### src/rtl/axis_pkt_fifo.sv
// AXI-Stream FIFO with a registered output stage. FRAME_FIFO=0 runs cut-through
// with backpressure; FRAME_FIFO=1 stores whole packets and drops any that overflow.
module axis_pkt_fifo #(
  parameter int unsigned DATA_WIDTH = 32,
  parameter int unsigned DEPTH      = 16,
  parameter int          FRAME_FIFO = 0
) (
  input  logic                    clk,
  input  logic                    rst_n,
  input  logic [DATA_WIDTH-1:0]   s_axis_tdata,
  input  logic                    s_axis_tlast,
  input  logic                    s_axis_tvalid,
  output logic                    s_axis_tready,
  output logic [DATA_WIDTH-1:0]   m_axis_tdata,
  output logic                    m_axis_tlast,
  output logic                    m_axis_tvalid,
  input  logic                    m_axis_tready,
  output logic [$clog2(DEPTH):0]  status_depth,
  output logic                    status_overflow,
  output logic                    status_good_frame
);

  localparam int unsigned AW = $clog2(DEPTH);
  localparam int unsigned PW = AW + 1;

  typedef enum logic {ACCEPT, DROP} state_e;

  state_e                state_q;
  logic [DATA_WIDTH:0]   mem_q [DEPTH];
  logic [DATA_WIDTH:0]   rd_word;

  logic [PW-1:0]         wr_ptr_q, wr_ptr_d;
  logic [PW-1:0]         cm_ptr_q, cm_ptr_d;
  logic [PW-1:0]         rd_ptr_q, rd_ptr_d;
  logic [PW-1:0]         fe_ptr_q, fe_ptr_d;
  logic [PW-1:0]         lim_q;
  logic [PW-1:0]         depth_q, depth_d;
  logic                  full_q, full_d;
  logic                  rdy_q;
  logic                  ovf_q;
  logic                  good_q;

  logic [DATA_WIDTH-1:0] out_data_q;
  logic                  out_last_q;
  logic                  out_valid_q;

  logic                  beat;
  logic                  wr_en;
  logic                  ovf_beat;
  logic                  hs;
  logic                  load;

  assign s_axis_tready     = rdy_q && ((FRAME_FIFO != 0) || !full_q);
  assign m_axis_tdata      = out_data_q;
  assign m_axis_tlast      = out_last_q;
  assign m_axis_tvalid     = out_valid_q;
  assign status_depth      = depth_q;
  assign status_overflow   = ovf_q;
  assign status_good_frame = good_q;

  assign rd_word = mem_q[fe_ptr_q[AW-1:0]];

  always_comb begin
    beat     = s_axis_tvalid && rdy_q;
    wr_en    = 1'b0;
    ovf_beat = 1'b0;
    if (FRAME_FIFO == 0) begin
      wr_en = beat && !full_q;
    end else if (state_q == ACCEPT) begin
      if (full_q) ovf_beat = beat;
      else        wr_en    = beat;
    end

    // An overflowing packet is discarded by rewinding to the last committed boundary.
    if (wr_en)         wr_ptr_d = wr_ptr_q + PW'(1);
    else if (ovf_beat) wr_ptr_d = cm_ptr_q;
    else               wr_ptr_d = wr_ptr_q;

    cm_ptr_d = (wr_en && s_axis_tlast) ? wr_ptr_q + PW'(1) : cm_ptr_q;

    // fe_ptr fetches into the output register; rd_ptr only retires on handshake,
    // so the entry held in the output stage still counts as occupied.
    hs       = out_valid_q && m_axis_tready;
    load     = (!out_valid_q || m_axis_tready) && (fe_ptr_q != lim_q);
    fe_ptr_d = fe_ptr_q + {{AW{1'b0}}, load};
    rd_ptr_d = rd_ptr_q + {{AW{1'b0}}, hs};

    full_d   = (wr_ptr_d[AW] != rd_ptr_d[AW]) &&
               (wr_ptr_d[AW-1:0] == rd_ptr_d[AW-1:0]);
    depth_d  = wr_ptr_d - rd_ptr_d;
  end

  always_ff @(posedge clk) begin
    if (wr_en) mem_q[wr_ptr_q[AW-1:0]] <= {s_axis_tlast, s_axis_tdata};
  end

  // lim_q delays the readable limit one cycle so a stored beat becomes visible two edges later.
  always_ff @(posedge clk or negedge rst_n) begin
    if (!rst_n) begin
      wr_ptr_q <= '0;
      cm_ptr_q <= '0;
      rd_ptr_q <= '0;
      fe_ptr_q <= '0;
      lim_q    <= '0;
      depth_q  <= '0;
      full_q   <= 1'b0;
      rdy_q    <= 1'b0;
      good_q   <= 1'b0;
    end else begin
      wr_ptr_q <= wr_ptr_d;
      cm_ptr_q <= cm_ptr_d;
      rd_ptr_q <= rd_ptr_d;
      fe_ptr_q <= fe_ptr_d;
      lim_q    <= (FRAME_FIFO != 0) ? cm_ptr_q : wr_ptr_q;
      depth_q  <= depth_d;
      full_q   <= full_d;
      rdy_q    <= 1'b1;
      good_q   <= wr_en && s_axis_tlast;
    end
  end

  always_ff @(posedge clk or negedge rst_n) begin
    if (!rst_n) begin
      out_valid_q <= 1'b0;
      out_last_q  <= 1'b0;
      out_data_q  <= '0;
    end else if (load) begin
      out_valid_q <= 1'b1;
      out_last_q  <= rd_word[DATA_WIDTH];
      out_data_q  <= rd_word[DATA_WIDTH-1:0];
    end else if (hs) begin
      out_valid_q <= 1'b0;
    end
  end

  always_ff @(posedge clk or negedge rst_n) begin
    if (!rst_n) begin
      state_q <= ACCEPT;
      ovf_q   <= 1'b0;
    end else begin
      ovf_q <= 1'b0;
      unique case (state_q)
        ACCEPT: begin
          if (ovf_beat) begin
            if (s_axis_tlast) ovf_q   <= 1'b1;
            else              state_q <= DROP;
          end
        end
        DROP: begin
          if (beat && s_axis_tlast) begin
            ovf_q   <= 1'b1;
            state_q <= ACCEPT;
          end
        end
        default: state_q <= ACCEPT;
      endcase
    end
  end

endmodule
### config.mk
export PLATFORM = asap7
export DESIGN_NAME = axis_pkt_fifo
export DESIGN_NICKNAME = d
export VERILOG_FILES = /design/src/rtl/axis_pkt_fifo.sv
export SDC_FILE = /design/constraint.sdc
export NUM_CORES = 1
export LEC_CHECK = 0
export ABC_AREA = 1
export ABC_CLOCK_PERIOD_IN_PS = 300
export BUFFER_PORTS_ARGS = -buffer_cell BUFx2_ASAP7_75t_R
export CAP_MARGIN = 10
export CORE_MARGIN = 1
export CORE_UTILIZATION = 45
export CORNER = BC
export DETAILED_ROUTE_END_ITERATION = 16
export PLACE_DENSITY_LB_ADDON = 0.2
export SLEW_MARGIN = 20
export SYNTH_ARGS = -nofsm -noshare
export SYNTH_HDL_FRONTEND = slang
export SYNTH_SLANG_ARGS = --single-unit
### constraint.sdc
# times in ps, capacitances in fF
create_clock -name clk -period 300 [get_ports clk]
set_input_delay 60 -clock clk [delete_from_list [all_inputs] [get_ports clk]]
set_output_delay 60 -clock clk [all_outputs]
set_load 5 [all_outputs]
### asap7_excerpts/config.mk
# Some lines of asap7/config.mk
# A value set with ?= is a default, which the design's own settings replace.
export DONT_USE_CELLS          = *x1p*_ASAP7* *xp*_ASAP7*
export DONT_USE_CELLS          += SDF* ICG*
export IO_PLACER_H             ?= M4
export IO_PLACER_V             ?= M5
export PLACE_DENSITY ?= 0.60
export MIN_ROUTING_LAYER       ?= M2
export MIN_CLK_ROUTING_LAYER   ?= M4
export MAX_ROUTING_LAYER       ?= M7
### asap7_excerpts/tech.lef
# Some lines of asap7/lef/asap7_tech_1x_201209.lef
LAYER M1
  TYPE ROUTING ;
  DIRECTION VERTICAL ;
  PITCH 0.036 ;
  WIDTH 0.018 ;
END M1
LAYER M2
  TYPE ROUTING ;
  DIRECTION HORIZONTAL ;
  WIDTH 0.018 ;
  PITCH 0.045 0.036 ;
END M2
LAYER M3
  TYPE ROUTING ;
  DIRECTION VERTICAL ;
  PITCH 0.036 ;
  WIDTH 0.018 ;
END M3
LAYER M4
  TYPE ROUTING ;
  DIRECTION HORIZONTAL ;
  PITCH 0.048 ;
  WIDTH 0.024 ;
END M4
LAYER M5
  TYPE ROUTING ;
  DIRECTION VERTICAL ;
  PITCH 0.048 ;
  WIDTH 0.024 ;
END M5
LAYER M6
  TYPE ROUTING ;
  DIRECTION HORIZONTAL ;
  PITCH 0.064 ;
  WIDTH 0.032 ;
END M6
LAYER M7
  TYPE ROUTING ;
  DIRECTION VERTICAL ;
  PITCH 0.064 ;
  WIDTH 0.032 ;
  TYPE ROUTING ;
  DIRECTION VERTICAL ;
END M7
# Some lines of asap7/lef/asap7sc7p5t_28_R_1x_220121a.lef
SITE asap7sc7p5t
  CLASS CORE ;
  SIZE 0.054 BY 0.270 ;
END asap7sc7p5t
### asap7_excerpts/setRC.tcl
# Some lines of asap7/setRC.tcl
# kohm/um and fF/um, for estimates until the routed wires are extracted.
set_layer_rc -layer M2 -resistance 4.62311E-02 -capacitance 1.84542E-01
set_layer_rc -layer M3 -resistance 3.63251E-02 -capacitance 1.53955E-01
set_layer_rc -layer M4 -resistance 2.03083E-02 -capacitance 1.89434E-01
set_layer_rc -layer M5 -resistance 1.93005E-02 -capacitance 1.71593E-01
set_layer_rc -layer M6 -resistance 1.18619E-02 -capacitance 1.76146E-01
set_layer_rc -layer M7 -resistance 1.25311E-02 -capacitance 1.47030E-01
set_wire_rc -signal -resistance 3.23151E-02 -capacitance 1.73323E-01
set_wire_rc -clock -resistance 5.13971E-02 -capacitance 1.44549E-01
### asap7_excerpts/cells.lib
/* Parts of the Liberty data used for synthesis and timing (excerpt, values as in the source).
   Cells: for some kinds of gate, the type with the most total area after synthesis of the first
   run. Some cells of the worst setup path after layout of the first run are included. Some of that
   path's arcs have their delay table, in full. Of an arc's conditions, only those that set its
   delay on the path are kept. The other tables are samples, cut to their first index points. All
   files have the units and conditions of the first. Other cells, attributes and tables are omitted.
   */
/* asap7/lib/NLDM/asap7sc7p5t_AO_RVT_FF_nldm_211120.lib.gz */
library (asap7sc7p5t_AO_RVT_FF_nldm_211120) {
  delay_model : table_lookup;
  capacitive_load_unit (1,ff);
  leakage_power_unit : "1pW";
  time_unit : "1ps";
  voltage_unit : "1V";
  nom_temperature : 0;
  nom_voltage : 0.77;
  operating_conditions (PVT_0P77V_0C) {
    process : 1;
    temperature : 0;
    voltage : 0.77;
  }
  lu_table_template (delay_template_7x7_x1) {
    variable_1 : input_net_transition;
    variable_2 : total_output_net_capacitance;
  }
  power_lut_template (power_template_7x7_x1) {
    variable_1 : input_transition_time;
    variable_2 : total_output_net_capacitance;
  }
  cell (AO21x1_ASAP7_75t_R) {
    area : 0.08748;
    leakage_power () {
      value : 82.0151;
    }
    pin (Y) {
      direction : output;
      function : "(A1 * A2) + (B)";
      max_capacitance : 46.08;
      internal_power () {
        related_pin : "B";
        when : "(!A1 * !A2)";
        rise_power (power_template_7x7_x1) {
          index_1 ("5, 10, 20");
          index_2 ("0.72, 1.44, 2.88");
          values ( \
            "0.124563, 0.130423, 0.135505", \
            "0.118582, 0.123404, 0.128664", \
            "0.11508, 0.119451, 0.125006" \
          );
        }
      }
    }
    pin (A1) {
      direction : input;
      capacitance : 0.620008;
    }
    pin (A2) {
      direction : input;
      capacitance : 0.634173;
    }
    pin (B) {
      direction : input;
      capacitance : 0.634463;
    }
  }
  cell (AOI22x1_ASAP7_75t_R) {
    area : 0.1458;
    pin (Y) {
      direction : output;
      function : "(!A1 * !B1) + (!A1 * !B2) + (!A2 * !B1) + (!A2 * !B2)";
      max_capacitance : 46.08;
      timing () {
        related_pin : "A1";
        timing_sense : negative_unate;
        timing_type : combinational;
        when : "(A2 * !B1 * B2)";
        cell_rise (delay_template_7x7_x1) {
          index_1 ("5, 10, 20, 40, 80, 160, 320");
          index_2 ("0.72, 1.44, 2.88, 5.76, 11.52, 23.04, 46.08");
          values ( \
            "8.9362, 10.8335, 14.4998, 21.8148, 36.3995, 65.5489, 123.84", \
            "10.4653, 12.3534, 16.0783, 23.3847, 37.9256, 67.0788, 125.331", \
            "13.2401, 15.4422, 19.155, 26.5343, 41.1224, 70.1051, 128.306", \
            "17.2569, 20.0183, 24.8198, 33.1039, 47.7775, 76.7941, 134.913", \
            "22.781, 26.391, 32.4865, 43.3369, 60.4482, 89.5906, 147.263", \
            "31.0054, 35.4368, 43.4653, 57.3503, 79.4644, 115.2, 174.116", \
            "43.5991, 49.511, 59.6274, 77.1541, 106.175, 152.011, 224.572" \
          );
        }
      }
    }
    pin (A1) {
      direction : input;
      capacitance : 1.19891;
    }
    pin (A2) {
      direction : input;
      capacitance : 1.33496;
    }
    pin (B1) {
      direction : input;
      capacitance : 1.10319;
    }
    pin (B2) {
      direction : input;
      capacitance : 1.24856;
    }
  }
}
/* asap7/lib/NLDM/asap7sc7p5t_OA_RVT_FF_nldm_211120.lib.gz */
library (asap7sc7p5t_OA_RVT_FF_nldm_211120) {
  cell (OA21x2_ASAP7_75t_R) {
    area : 0.10206;
    leakage_power () {
      value : 118.393;
    }
    pin (Y) {
      direction : output;
      function : "(A1 * B) + (A2 * B)";
      max_capacitance : 92.16;
    }
    pin (A1) {
      direction : input;
      capacitance : 0.618357;
    }
    pin (A2) {
      direction : input;
      capacitance : 0.64849;
    }
    pin (B) {
      direction : input;
      capacitance : 0.636321;
    }
  }
}
/* asap7/lib/NLDM/asap7sc7p5t_SIMPLE_RVT_FF_nldm_211120.lib.gz */
library (asap7sc7p5t_SIMPLE_RVT_FF_nldm_250407) {
  lu_table_template (delay_template_7x7) {
    variable_1 : input_net_transition;
    variable_2 : total_output_net_capacitance;
  }
  cell (AND3x1_ASAP7_75t_R) {
    area : 0.08748;
    pin (Y) {
      direction : output;
      function : "(A * B * C)";
      max_capacitance : 46.08;
      timing () {
        related_pin : "B";
        timing_sense : positive_unate;
        timing_type : combinational;
        cell_fall (delay_template_7x7) {
          index_1 ("5, 10, 20, 40, 80, 160, 320");
          index_2 ("0.72, 1.44, 2.88, 5.76, 11.52, 23.04, 46.08");
          values ( \
            "10.8454, 12.7687, 16.2732, 23.0114, 36.3537, 62.9726, 116.187", \
            "12.4947, 14.4225, 17.9346, 24.6822, 38.0235, 64.6579, 117.846", \
            "15.1641, 17.1399, 20.6945, 27.4595, 40.8074, 67.4398, 120.656", \
            "18.8253, 20.8739, 24.4796, 31.3095, 44.6898, 71.3303, 124.556", \
            "23.7961, 25.9827, 29.6995, 36.5348, 49.9516, 76.6441, 129.84", \
            "30.5051, 32.9509, 36.8865, 43.797, 57.201, 83.882, 137.18", \
            "39.6131, 42.4419, 46.8065, 54.0405, 67.4472, 94.164, 147.423" \
          );
        }
      }
    }
    pin (A) {
      direction : input;
      capacitance : 0.653322;
    }
    pin (B) {
      direction : input;
      capacitance : 0.612447;
    }
    pin (C) {
      direction : input;
      capacitance : 0.645417;
    }
  }
  cell (NAND2x1_ASAP7_75t_R) {
    area : 0.08748;
    cell_leakage_power : 73.0228;
    leakage_power () {
      value : 73.0228;
    }
    pin (Y) {
      direction : output;
      function : "(!A) + (!B)";
      max_capacitance : 46.08;
    }
    pin (A) {
      direction : input;
      capacitance : 1.07898;
    }
    pin (B) {
      direction : input;
      capacitance : 1.08055;
    }
  }
  cell (NOR2x1_ASAP7_75t_R) {
    area : 0.08748;
    cell_leakage_power : 45.8729;
    leakage_power () {
      value : 45.8729;
    }
    pin (Y) {
      direction : output;
      function : "(!A * !B)";
      max_capacitance : 46.08;
      timing () {
        related_pin : "B";
        timing_sense : negative_unate;
        timing_type : combinational;
        cell_rise (delay_template_7x7) {
          index_1 ("5, 10, 20, 40, 80, 160, 320");
          index_2 ("0.72, 1.44, 2.88, 5.76, 11.52, 23.04, 46.08");
          values ( \
            "5.97304, 7.93538, 11.7201, 19.1487, 33.8854, 63.3077, 122.093", \
            "7.35075, 9.4301, 13.2457, 20.7021, 35.4657, 64.9064, 123.721", \
            "9.11875, 11.9025, 16.3684, 23.8618, 38.6546, 68.128, 126.977", \
            "11.4874, 15.1058, 20.9371, 30.0901, 45.1159, 74.5354, 133.43", \
            "14.5919, 19.3293, 27.0275, 39.0425, 57.5385, 87.6138, 146.398", \
            "18.7822, 24.9336, 34.8863, 50.7146, 75.1764, 112.421, 172.605", \
            "24.3169, 32.3296, 45.2711, 65.9873, 98.0907, 147.468, 222.148" \
          );
        }
      }
    }
    pin (A) {
      direction : input;
      capacitance : 1.08944;
    }
    pin (B) {
      direction : input;
      capacitance : 1.10419;
    }
  }
}
/* asap7/lib/NLDM/asap7sc7p5t_SEQ_RVT_FF_nldm_220123.lib */
library (asap7sc7p5t_SEQ_RVT_FF_nldm_220123) {
  power_lut_template (passive_power_template_7x1) {
    variable_1 : input_transition_time;
  }
  cell (DFFHQNx1_ASAP7_75t_R) {
    area : 0.2916;
    leakage_power () {
      value : 150.698;
    }
    pin (QN) {
      direction : output;
      function : "IQN";
      max_capacitance : 46.08;
    }
    pin (CLK) {
      direction : input;
      capacitance : 0.52201;
      internal_power () {
        when : "(!D * !QN)";
        fall_power (passive_power_template_7x1) {
          index_1 ("5, 10, 20");
          values ( \
            "0.729938, 0.724046, 0.718802" \
          );
        }
      }
    }
    pin (D) {
      direction : input;
      capacitance : 0.62135;
    }
    ff (IQN,IQNN) {
      clocked_on : "CLK";
      next_state : "!D";
    }
  }
}
Word level (Yosys, flattened, before mapping)
Memories as Yosys holds them, arrays and structs flattened. A register that Yosys moved wholly into a read port is not among the register bits.
Index checks and enable logic that the tools add are counted.
{"block": "word_totals", "ff_bits": 31, "ramBits": 528, "in_bits": 37, "out_inout_bits": 42, "elab_cells": 42, "memories": 1}
{"block": "classes", "addsub": 4, "eq_ne": 3, "n_mux": 9, "bitwise_logic": 1, "n_reduce_logical": 13}
{"memory": "mem_q", "depth": 16, "width": 33, "read_ports": 1, "rd_clocked_by_memory_dff": 1, "write_ports": 1, "line_no": "29", "source": "logic [DATA_WIDTH:0] mem_q [DEPTH];"}
{"op": "adder 5 x 1 -> 5 bit", "n": 2}
{"op": "logical AND 1 bit", "n": 8}
{"op": "two-way mux 1 bit", "n": 6}
{"op": "adder 5 x 1 -> 5 bit (second input constant)", "n": 1}
{"op": "two-way mux 5 bit", "n": 1}
{"op": "!= test 5 bit", "n": 1}
{"op": "subtractor 5 bit", "n": 1}
{"op": "equality test 4 bit", "n": 1}
{"op": "one-hot mux 1 bit (2 select lines)", "n": 2}
{"op": "logical NOT 1 bit", "n": 3}
{"op": "nonzero test 2 bit", "n": 1}
{"op": "logical OR 1 bit", "n": 1}
{"op": "!= test 1 bit", "n": 1}
{"op": "inverter 1 bit", "n": 1}

Depth between registers and ports, before layout
Gate-level depths: netlist of the first run.
{"block": "depth", "depth_word": 5, "mapped_depth": 10, "mapped_depth_nobuf": 9}

Worst setup path after synthesis of the first run
OpenSTA, ideal clock, no wires.
{"block": "synth_timing", "path_type": "input to register", "from": "in s_axis_tvalid", "to": "reg depth_q[3], in the netlist status_depth[3]", "setup_time_ps": 14.7, "t_arrival_ps": 233.4, "path_slack_ps": 51.9, "stages": 9, "path_buffers": 2, "cell_sequence": "BUFx3 > AND3x1 > BUFx6f > XOR2x2 > NOR2x1 > FAx1 > INVx1 > FAx1 > XNOR2x2"}
{"block": "synth_between", "elab_chain_len": 4}
{"element": "start, declared", "line_no": "12", "source": "input logic s_axis_tvalid,"}
{"element": "logical AND 1 bit", "line_no": "64", "source": "beat = s_axis_tvalid && rdy_q;"}
{"element": "logical AND 1 bit", "line_no": "68", "source": "wr_en = beat && !full_q;"}
{"element": "two-way mux 5 bit", "line_no": "75", "source": "if (wr_en) wr_ptr_d = wr_ptr_q + PW'(1);"}
{"element": "via wr_ptr_d[0]", "line_no": "32", "source": "logic [PW-1:0] wr_ptr_q, wr_ptr_d;"}
{"element": "subtractor 5 bit", "line_no": "90", "source": "depth_d = wr_ptr_d - rd_ptr_d;"}
{"element": "via depth_d[3]", "line_no": "37", "source": "logic [PW-1:0] depth_q, depth_d;"}
{"element": "end signal, assigned", "line_no": "115", "source": "depth_q <= depth_d;"}
{"element": "end, declared", "line_no": "37"}
The timed path passes the listed nets, and every way through them passes these cells.
A chain may end at the register's enable or synchronous reset.

Final worst setup path of the first run
{"block": "layout_timing", "from": "reg fe_ptr_q[0]", "to": "reg out_data_q[18], in the netlist m_axis_tdata[18], read port of mem_q"}
{"block": "layout_between", "elab_chain_len": 2}
{"element": "start, declared", "line_no": "35", "source": "logic [PW-1:0] fe_ptr_q, fe_ptr_d;"}
{"element": "start signal, assigned", "line_no": "113", "source": "fe_ptr_q <= fe_ptr_d;"}
{"element": "!= test 5 bit", "line_no": "84", "source": "load = (!out_valid_q || m_axis_tready) && (fe_ptr_q != lim_q);"}
{"element": "logical AND 1 bit", "line_no": "84"}
{"element": "end, declared", "line_no": "43", "source": "logic [DATA_WIDTH-1:0] out_data_q;"}
Parallel ways exist; a longest one is shown, timed or not.

Cells and area after synthesis of the first run, for the excerpt's cell types
{"lib_cell": "DFFHQNx1", "n": 528, "total_area_um2": 153.965}
{"lib_cell": "AO21x1", "n": 588, "total_area_um2": 51.438}
{"lib_cell": "OA21x2", "n": 491, "total_area_um2": 50.111}
{"lib_cell": "NAND2x1", "n": 485, "total_area_um2": 42.428}
{"lib_cell": "NOR2x1", "n": 177, "total_area_um2": 15.484}
{"lib_cell": "AOI22x1", "n": 25, "total_area_um2": 3.645}
{"lib_cell": "AND3x1", "n": 28, "total_area_um2": 2.449}
{"lib_cell": "other types (24)", "n": 704, "total_area_um2": 77.128}
{"lib_cell": "total", "n": 3026, "total_area_um2": 396.649}

Worst setup path after layout of the first run, arc by arc
Loads are pin plus wire capacitance. Wire resistance can move a delay away from a plain table lookup.
{"block": "layout_path_start", "path_type": "register to register", "launch_clock_arrival_ps": 79.4}
{"lib_cell": "DFFASRHQNx1", "pins": "CLK to QN", "edge_in_out": "rise to fall", "input_wire_delay_ps": 0.0, "in_slew_ps": 14.1, "output_load_fF": 5.05, "arc_delay_ps": 56.3}
{"lib_cell": "BUFx6f", "pins": "A to Y", "edge_in_out": "fall to fall", "input_wire_delay_ps": 0.4, "in_slew_ps": 39.4, "output_load_fF": 19.69, "arc_delay_ps": 24.6}
{"lib_cell": "BUFx24", "pins": "A to Y", "edge_in_out": "fall to fall", "input_wire_delay_ps": 5.8, "in_slew_ps": 30.2, "output_load_fF": 119.51, "arc_delay_ps": 32.3}
{"lib_cell": "AO21x1", "pins": "A2 to Y", "edge_in_out": "fall to fall", "input_wire_delay_ps": 48.0, "in_slew_ps": 152.3, "output_load_fF": 0.82, "arc_delay_ps": 33.8}
{"lib_cell": "AO21x1", "pins": "B to Y", "edge_in_out": "fall to fall", "input_wire_delay_ps": 0.1, "in_slew_ps": 10.7, "output_load_fF": 0.70, "arc_delay_ps": 16.2}
{"lib_cell": "AND3x1", "pins": "B to Y", "edge_in_out": "fall to fall", "input_wire_delay_ps": 0.1, "in_slew_ps": 7.7, "output_load_fF": 1.16, "arc_delay_ps": 12.9}
{"lib_cell": "NOR2x1", "pins": "B to Y", "edge_in_out": "fall to rise", "input_wire_delay_ps": 0.0, "in_slew_ps": 8.5, "output_load_fF": 1.14, "arc_delay_ps": 8.1}
{"lib_cell": "AOI21x1", "pins": "A2 to Y", "edge_in_out": "rise to fall", "input_wire_delay_ps": 0.1, "in_slew_ps": 17.3, "output_load_fF": 2.18, "arc_delay_ps": 11.1}
{"lib_cell": "AOI22x1", "pins": "A1 to Y", "edge_in_out": "fall to rise", "input_wire_delay_ps": 0.5, "in_slew_ps": 18.9, "output_load_fF": 0.79, "arc_delay_ps": 13.2}
{"block": "layout_capture", "t_arrival_ps": 342.9, "t_required_ps": 363.0, "path_slack_ps": 20.1}

==> results of run 1 <==
-- where the power goes --
group,internal (mW),switching (mW),total (mW)
Sequential,5.57,0.953,6.52
Clock,1.24,1.08,2.32
Combinational,4.03,3.57,7.60
Total,10.8,5.60,16.4
-- synthesized netlist by cell type (all sizes together) --
cell	count
AND2	23
AND3	32
AND4	1
AO21	588
AO221	32
AOI21	58
AOI22	25
BUF	267
DFFASRHQN	64
DFFHQN	528
FA	2
INV	203
NAND2	491
NAND3	3
NOR2	179
NOR3	3
OA21	491
OAI21	10
OR3	4
TIEHI	1
XNOR2	5
XOR2	16
-- per-stage QoR --
step,cells,cell area [um^2],hold slack (ps)
final,3339,419,8.47
after global routing,3339,419,1.92
after CTS,3338,419,1.25
after detailed placement,3279,405,37.6
after global placement,3279,405,37.8
after floorplan,3090,399,36.7
-- kinds of logic (layout without fill, tap and decap cells) --
group                    after synthesis  in the layout
AND/OR/NAND/NOR                      736            736
adder cells (fa/ha/maj)                2              2
XOR/XNOR                              21             21
buffers and inverters                470            446
AO/OA/AOI/OAI                       1204           1204
other                                  1             65
flip-flops                           592            592
-- critical path, stage by stage (launching register included) --
cell and delay [ps]:
DFFASRHQNx1 56, BUFx6f 25, BUFx24 32, AO21x1 34, AO21x1 16, AND3x1 13, NOR2x1 8, AOI21x1 11
AOI22x1 13
-- worst min-delay path by stage --
| stage | slack (ps) | from | to | cells past startpoint |
|---|---|---|---|---|
| final | 8 | s_axis_tdata[14] | mem_q[15][14]$_DFFE_PP_ | 2 |
| after global routing | 2 | s_axis_tdata[21] | mem_q[9][21]$_DFFE_PP_ | 2 |
| after CTS | 1 | rst_n | m_axis_tdata[28]$_DFFE_PN0P_ | 3 |
| after detailed placement | 38 | wr_ptr_q[4]$_DFF_PN0_ | lim_q[4]$_DFF_PN0_ | 1 |
| after global placement | 38 | wr_ptr_q[4]$_DFF_PN0_ | lim_q[4]$_DFF_PN0_ | 1 |
| after floorplan | 37 | wr_ptr_q[4]$_DFF_PN0_ | lim_q[4]$_DFF_PN0_ | 1 |
-- sequential cells by signal (all words and copies together), names as in the netlist, 5 cells and up --
name,cells
m_axis_tdata,32
rd_ptr_q,5
status_depth,5
fe_ptr_q,5
lim_q,5
mem_q,528
wr_ptr_q,5
-- metal layers --
layer  vias up  global-route usage (%)  wire length [um]
M1        9925                       -                 -
M2       14951                    26.0              3640
M3        1278                    21.7              4340
M4          97                    1.33               674
M5           0                    1.08               123
M6           0                       0                 0
M7           -                       0                 0
-- area by class of cell --
type,instances,area share [%]
Multi-Input combinational cell,1963,44.9
Sequential cell,592,42.6
Timing Repair Buffer,186,4.56
Clock buffer,49,3.08
Inverter,203,2.15
Tap cell,273,1.90
Tie cell,65,0.679
Clock inverter,8,0.195
-- timing repair --
action                                 CTS  global route
setup endpoints to repair                0             0
endpoints found under the hold margin   14             2
gates resized for setup                  0             0
hold buffers                             2             1
setup buffers                            0             0
==> results.yml, run 1 <==
sta:
  setup_tns_ps: 0
  finalSetupViolations: 0
  post-route-period-util_pct: 93.3
  rsz0062_at_grt: "no"
  finalClockSkew_ps: 9.48
  worst_slack_ps: 20.1
  hold_viol: 0
  fmax_ghz: 3.57
  drv_slew: 0
  worstMarginPinSlew_ps: 155
  fin_crit_ps: 280
  maxSlewHeadroom_pct: 51.6
worst_setup_path:
  r2r_start: "fe_ptr_q[0]$_DFF_PN0_"
  start_kind: "flip-flop"
  arrival_ps: 343
  critPathKind: "reg -> reg"
  worstPathRequired_ps: 363
  reg2reg_to: "m_axis_tdata[18]$_DFFE_PN0P_"
  r2r_cells: 8
  setup.worst_path.end: "m_axis_tdata[18]$_DFFE_PN0P_"
  rrSetupSlack_ps: 20
  path_max_fanout: 129
  critPathLaunch: "fe_ptr_q[0]$_DFF_PN0_"
  end_kind: "flip-flop"
clock_tree:
  cts_tree: "done"
  htree_levels: 1
  clk_pin_slew_ps: 14
  cts_buffers: 31
  clk_latency_ps: 80
  clock_sinks: 592
  root_buffer: "BUFx8"
  clockBufferDepth: 3
global_route:
  grt_first_pass_wirelength_um: 13300
  grtUsageTotal_pct: 10.4
  overflow: 0
  grt_max_degree: 130
  grt_pass1_vias: 23778
floorplan:
  die_area_um2: 1000
  die_y_um: 31.7
  pin_count: 79
  core_area_um2: 872
  die_w_um: 31.7
  start_util_pct: 45.5
  rows: 109
synth:
  ys_top_cells_by_area: "DFFHQNx1 (39%), AO21x1 (13%), OA21x2 (13%)"
  synth.cell_area_um2: 397
  yosysSeqAreaShare_pct: 44.9
  synth_compound_area_share_pct: 29.7
  synth_comb_area_leader: "compound AO/OA/AOI/OAI gates"
  synth_simple_gate_area_share_pct: 16.6
  synth-xor-area-share_pct: 0.860
  avgSynthCellArea_um2: 0.131
  yosys_register_bits: 592
  ys.warnings.count: 1
  synthCells: 3026
  yosysTopAreaCell: "DFFHQNx1"
  synthAdderAreaFrac_pct: 0.103
  synth_top_area_share_pct: 38.8
  ys_types: 31
power_and_ir_drop:
  ir_drop_uv: 12300
  powerDensity_nw_per_um2: 39300
  power_leakage_nw: 251
  power.total_mw: 16.4
placement:
  routabilityCongestion: 0.550
  dp_hpwl_um: 5420
  preCtsSetupSlack_ps: 33.0
  io_buffers: 78
layout:
  final_layout_size_suffix_gt1_share_pct: 26.3
  final_cell_mix: "AO21x1 (588), DFFHQNx1 (528), OA21x2 (491), NAND2x1 (474), INVx1 (196)"
  final_common_cell: "AO21x1"
  multiInputGateArea_um2: 188
  area_growth_pct: 5.58
  final_util_pct: 48.0
  fillers: 4294
  nNetsFinal: 3081
  n_antenna_cell: 0
  seqCellArea_um2: 178
drt:
  drt_iter0_drc: 451
  vias: 26251
  ant_nets: 0
  viasPerCell: 7.86
  drc_errors: 0
  firstDrtPassIters: 4
  wl_per_cell_um: 2.63
  totalWireLength_um: 8780
flow_run:
  max_cap_viol_count: 0
status:
  outcome: "finished, final reports clean"
worst_hold_path:
  hold_class: "in -> reg"
(Power assumes the default switching activity.)
==> inputs of run 2 (changes only) <==
GPL_TIMING_DRIVEN = 0   (was not set)
PLACE_DENSITY_LB_ADDON = not set   (was 0.2)
==> run 2 against run 1 <==
Effect of this change: sequential power hardly changed; clock power hardly changed; via count is 14% higher; critical endpoint is now m_axis_tdata[10]$_DFFE_PN0P_; power up 3.1%; clock skew rose by 1.5 ps; first-iteration DRC count is 36% higher; wire length up 44%; critical path type unchanged; combinational power rose by 6.8%; global-route usage is 4.4 points higher; register-to-register slack improved by 11 ps.
==> results.yml, run 2 (synthesis gave the netlist of run 1 again) <==
floorplan:
  rows: 109
  die_area_um2: 1000
  die_w_um: 31.7
  core_area_um2: 872
  die_y_um: 31.7
  pin_count: 79
  start_util_pct: 45.5
sta:
  drv_slew: 0
  setup_tns_ps: 0
  finalSetupViolations: 0
  hold_viol: 0
  fin_crit_ps: 269
  post-route-period-util_pct: 89.6
  fmax_ghz: 3.72
  rsz0062_at_grt: "no"
  worst_slack_ps: 31.3
  hold_slack_ps: 3.59
  maxSlewHeadroom_pct: 67.9
  finalClockSkew_ps: 10.9
  worstMarginPinSlew_ps: 103
clock_tree:
  clk_pin_slew_ps: 17
  clock_sinks: 592
  clockBufferDepth: 3
  cts_buffers: 31
  cts_tree: "done"
  root_buffer: "BUFx8"
  htree_levels: 1
  ctsResizeCount: 0
  clk_latency_ps: 82
global_route:
  grt_pass1_vias: 25514
  grtUsageTotal_pct: 14.7
  grt_max_degree: 28
  grt_first_pass_wirelength_um: 17400
  overflow: 0
worst_setup_path:
  r2r_start: "fe_ptr_q[1]$_DFF_PN0_"
  arrival_ps: 331
  start_kind: "flip-flop"
  max_stage_delay_ps: 40
  end_kind: "flip-flop"
  critPathKind: "reg -> reg"
  path_cells: "BUFx3 > INVx2 > BUFx3 > BUFx2 > BUFx2 > AO221x1 > AOI21x1 > AOI22x1"
  worstPathRequired_ps: 362
  path_max_fanout: 10
  critPathLaunch: "fe_ptr_q[1]$_DFF_PN0_"
  slowest_stage: "DFFASRHQNx1"
  r2r_cells: 8
status:
  outcome: "finished, final reports clean"
worst_hold_path:
  hold_class: "in -> reg"
  min_path_cells: 2
  worstHoldStart: "s_axis_tdata[14]"
placement:
  io_buffers: 77
  preCtsSetupSlack_ps: 43.4
  dp_hpwl_um: 9060
  routabilityCongestion: 0.616
layout:
  final_layout_size_suffix_gt1_share_pct: 30.1
  largest_reg_flops: 528
  n_antenna_cell: 0
  fillers: 4463
  nNetsFinal: 3270
  area_growth_pct: 8.24
  final_util_pct: 49.2
  final_cell_mix: "AO21x1 (588), DFFHQNx1 (528), OA21x2 (491), NAND2x1 (485), BUFx2 (299)"
  final_common_cell: "AO21x1"
drt:
  dr_wl_m4_um: 1740
  drc_errors: 0
  wl_per_cell_um: 3.58
  totalWireLength_um: 12600
  ant_nets: 0
  firstDrtPassIters: 4
  m2_length_um: 4650
  vias: 29841
  viasPerCell: 8.46
  drt_iter0_drc: 615
  wl_m3_um: 5970
power_and_ir_drop:
  ir_drop_uv: 15200
  power_leakage_nw: 258
  power.total_mw: 16.9
  powerDensity_nw_per_um2: 39500
flow_run:
  max_cap_viol_count: 0
==> run 2: cell types whose count changed in the layout (fill, tap and decap cells not counted), moves of 5 or more <==
cell / before / now
NAND2x1: 474 / 485
BUFx3: 56 / 51
NAND2x2: 17 / 6
BUFx2: 87 / 299
BUFx6f: 45 / 25
==> run 2: per-layer routing <==
metal	global-route usage, %	up-vias	part of all wire, %
M7	0	-	0.0079
M4	5.29	209	14
M6	0	2	0.055
M5	1.90	8	1.9
M3	29.9	2358	47
M1	-	10305	-
M2	34.5	16959	37
==> run 2: area by class of cell <==
class                   count  area, um^2  area share (%)
flip-flops and latches    592         178            41.5
clock inverters            10       0.875           0.204
well taps                 273        7.96            1.85
tie cells                  65        2.84           0.662
repair buffers            108        8.37            1.95
multi-input cells        1963         187            43.6
plain buffers             267        22.2            5.16
clock buffers              48        12.7            2.96
inverters                 203        8.94            2.08
==> run 2: what timing repair did <==
item / 4_1_cts / 5_1_grt
setup buffers: 0 / 0
endpoints found under the hold margin: 77 / 3
hold buffers: 28 / 1
==> run 2: final timing paths <==
kind                                                     end  slack [ps]
worst min-delay path                 mem_q[15][14]$_DFFE_PP_           4
worst max register to register  m_axis_tdata[10]$_DFFE_PN0P_          31
max in group asynchronous        m_axis_tdata[2]$_DFFE_PN0P_         207
worst max-delay path            m_axis_tdata[10]$_DFFE_PN0P_          31
worst min register to register            lim_q[4]$_DFF_PN0_          39
min in group asynchronous        m_axis_tdata[4]$_DFFE_PN0P_          12
==> run 2: through the flow <==
step,area [um^2],cells
2_1_floorplan,399,3090
3_3_place_gp,413,3440
3_5_place_dp,414,3442
4_1_cts,429,3528
5_1_grt,429,3529
6_report,429,3529
==> run 2: worst max-delay path: cells and delay by family, from the launching register on <==
family | cells | cell delay [ps]
DFF | 1 | 40
AOI/OAI and AO/OA | 3 | 56
buffers and inverters | 5 | 135
==> run 2: power by group <==
group          switching (mW)  leakage, nW  internal [mW]
Clock                    1.10         13.2           1.22
Combinational            4.06          163           4.06
Sequential              0.931         81.4           5.57
==> inputs of run 3 (changes only) <==
CTS_BUF_LIST = BUFx4_ASAP7_75t_R BUFx8_ASAP7_75t_R   (was not set)
==> run 3 against run 2 <==
Effect of this change: count of clock-buffer cells in the layout grew 66; sequential share of layout area decreased by 0.30 points; die area unchanged; power rose by 2.0%; worst setup slack better by 4.4 ps; sequential power about the same; non-clock buffer count down 27; core utilization is 0.36 points higher; critical path type unchanged.
==> results.yml, run 3 (synthesis gave the netlist of run 1 again) <==
sta:
  maxSlewHeadroom_pct: 66.3
  post-route-period-util_pct: 88.1
  worstMarginPinSlew_ps: 108
  drv_slew: 0
  finalClockSkew_ps: 5.26
  setup_tns_ps: 0
  hold_viol: 0
  fmax_ghz: 3.78
  rsz0062_at_grt: "no"
  fin_crit_ps: 264
  finalSetupViolations: 0
clock_tree:
  clk_pin_slew_ps: 12
  clockBufferDepth: 3
  clk_latency_ps: 70
  cts_tree: "done"
  clock_sinks: 592
  cts_buffers: 72
  cts_setup_buffers: 0
  ctsResizeCount: 0
  root_buffer: "BUFx8"
  htree_levels: 3
power_and_ir_drop:
  seqPwrFrac_pct: 37.7
  p_int_mw: 11.2
  p_clk_share_pct: 15.4
  power_leakage_nw: 259
  powerDensity_nw_per_um2: 40000
  p_comb_share_pct: 46.9
  p_sw_share_pct: 35.4
  switchingPower_mw: 6.11
  ir_drop_uv: 9390
floorplan:
  start_util_pct: 45.5
  pin_count: 79
  core_area_um2: 872
  die_area_um2: 1000
  rows: 109
  die_w_um: 31.7
  die_y_um: 31.7
layout:
  final_cell_mix: "AO21x1 (588), DFFHQNx1 (528), OA21x2 (491), NAND2x1 (485), BUFx2 (267)"
  nNetsFinal: 3284
  largest_reg_flops: 528
  area_growth_pct: 9.05
  final_util_pct: 49.6
  n_antenna_cell: 0
  final_common_cell: "AO21x1"
  final_layout_size_suffix_gt1_share_pct: 31.0
drt:
  m2_length_um: 4650
  viasPerCell: 8.41
  drc_errors: 0
  totalWireLength_um: 12700
  ant_nets: 0
  drt_iter0_drc: 537
  dr_wl_m4_um: 1810
  firstDrtPassIters: 5
  vias: 30015
  wl_m3_um: 5950
  wl_per_cell_um: 3.56
worst_setup_path:
  r2r_start: "fe_ptr_q[0]$_DFF_PN0_"
  path_cells: "BUFx3 > INVx1 > BUFx3 > BUFx2 > BUFx3 > AO21x1 > AO21x1 > AO21x1 > AOI21x1"
  critPathKind: "reg -> reg"
  arrival_ps: 319
  path_max_fanout: 10
  start_kind: "flip-flop"
  end_kind: "flip-flop"
  rrSetupSlack_ps: 36
  r2r_cells: 9
  worstPathRequired_ps: 355
  reg2reg_to: "m_axis_tdata[27]$_DFFE_PN0P_"
  max_stage_delay_ps: 39
  slowest_stage: "DFFASRHQNx1"
status:
  outcome: "finished, final reports clean"
global_route:
  overflow: 0
  grt_pass1_vias: 25758
  grt_max_degree: 28
  grtUsageTotal_pct: 14.9
  grt_first_pass_wirelength_um: 17500
worst_hold_path:
  min_to: "mem_q[0][29]$_DFFE_PP_"
  worstHoldStart: "s_axis_tdata[29]"
  hold_class: "in -> reg"
  min_path_cells: 2
placement:
  io_buffers: 77
  dp_hpwl_um: 9060
  routabilityCongestion: 0.616
flow_run:
  max_cap_viol_count: 0
-- run 3: metal layers --
metal  global-route usage (%)  part of all wire [%]  vias up
M7                          0                     0        -
M6                          0                     0        0
M5                       2.68                   2.4        2
M4                       5.40                    14      252
M3                       29.8                    47     2424
M2                       35.0                    37    16976
M1                          -                     -    10361
-- run 3: layout make-up --
type / count / area, um^2
clock inverters: 12 / 0.744
fillers: 4516 / 440
flip-flops and latches: 592 / 178
multi-input cells: 1963 / 187
plain buffers: 267 / 22.2
inverters: 203 / 8.94
repair buffers: 81 / 6.40
clock buffers: 114 / 18.0
well taps: 273 / 7.96
tie cells: 65 / 2.84
-- run 3: worst max path at each step --
stage / from / end / slack [ps] / cells past startpoint
finish: fe_ptr_q[0]$_DFF_PN0_ / m_axis_tdata[27]$_DFFE_PN0P_ / 36 / 9
global placement: s_axis_tvalid / status_depth[3]$_DFF_PN0_ / 44 / 9
floorplan: s_axis_tvalid / status_depth[3]$_DFF_PN0_ / 52 / 9
CTS: fe_ptr_q[1]$_DFF_PN0_ / m_axis_tdata[10]$_DFFE_PN0P_ / 44 / 8
detailed placement: s_axis_tvalid / status_depth[3]$_DFF_PN0_ / 43 / 9
global route: fe_ptr_q[1]$_DFF_PN0_ / m_axis_tdata[10]$_DFFE_PN0P_ / 34 / 8
-- run 3: critical path, delay by kind of cell (launching register included) --
| family | cells | cell delay, ps |
|---|---|---|
| AO/OA/AOI/OAI | 4 | 66 |
| buffers and inverters | 5 | 119 |
| flip-flops | 1 | 39 |
-- run 3: through the flow --
stage / std cells / hold WS, ps / total power, mW / cell area, um^2 / setup slack, ps
finish: 3570 / 6.45 / 17.3 / 433 / 35.7
global route: 3570 / 2.64 / 17.7 / 433 / 33.7
CTS: 3570 / 2.51 / 17.2 / 433 / 44.0
detailed placement: 3442 / 38.2 / 14.6 / 414 / 43.4
global placement: 3440 / 37.7 / 14.5 / 413 / 44.1
floorplan: 3090 / 36.7 / 13.3 / 399 / 51.9
-- run 3: repair_timing --
| item | 4_1_cts | 5_1_grt |
|---|---|---|
| setup endpoints to repair | 0 | 0 |
| hold endpoints to repair | 5 | 0 |
| hold buffers | 2 | 0 |
-- run 3: power groups by stage --
stage                     sequential, mW  combinational, mW  clock (mW)
after CTS                           6.51               8.04        2.64
final                               6.52               8.11        2.65
after global routing                6.58               8.37        2.75
after global placement              6.59               7.95           0
after detailed placement            6.60               8.00           0
after floorplan                     6.50               6.77           0
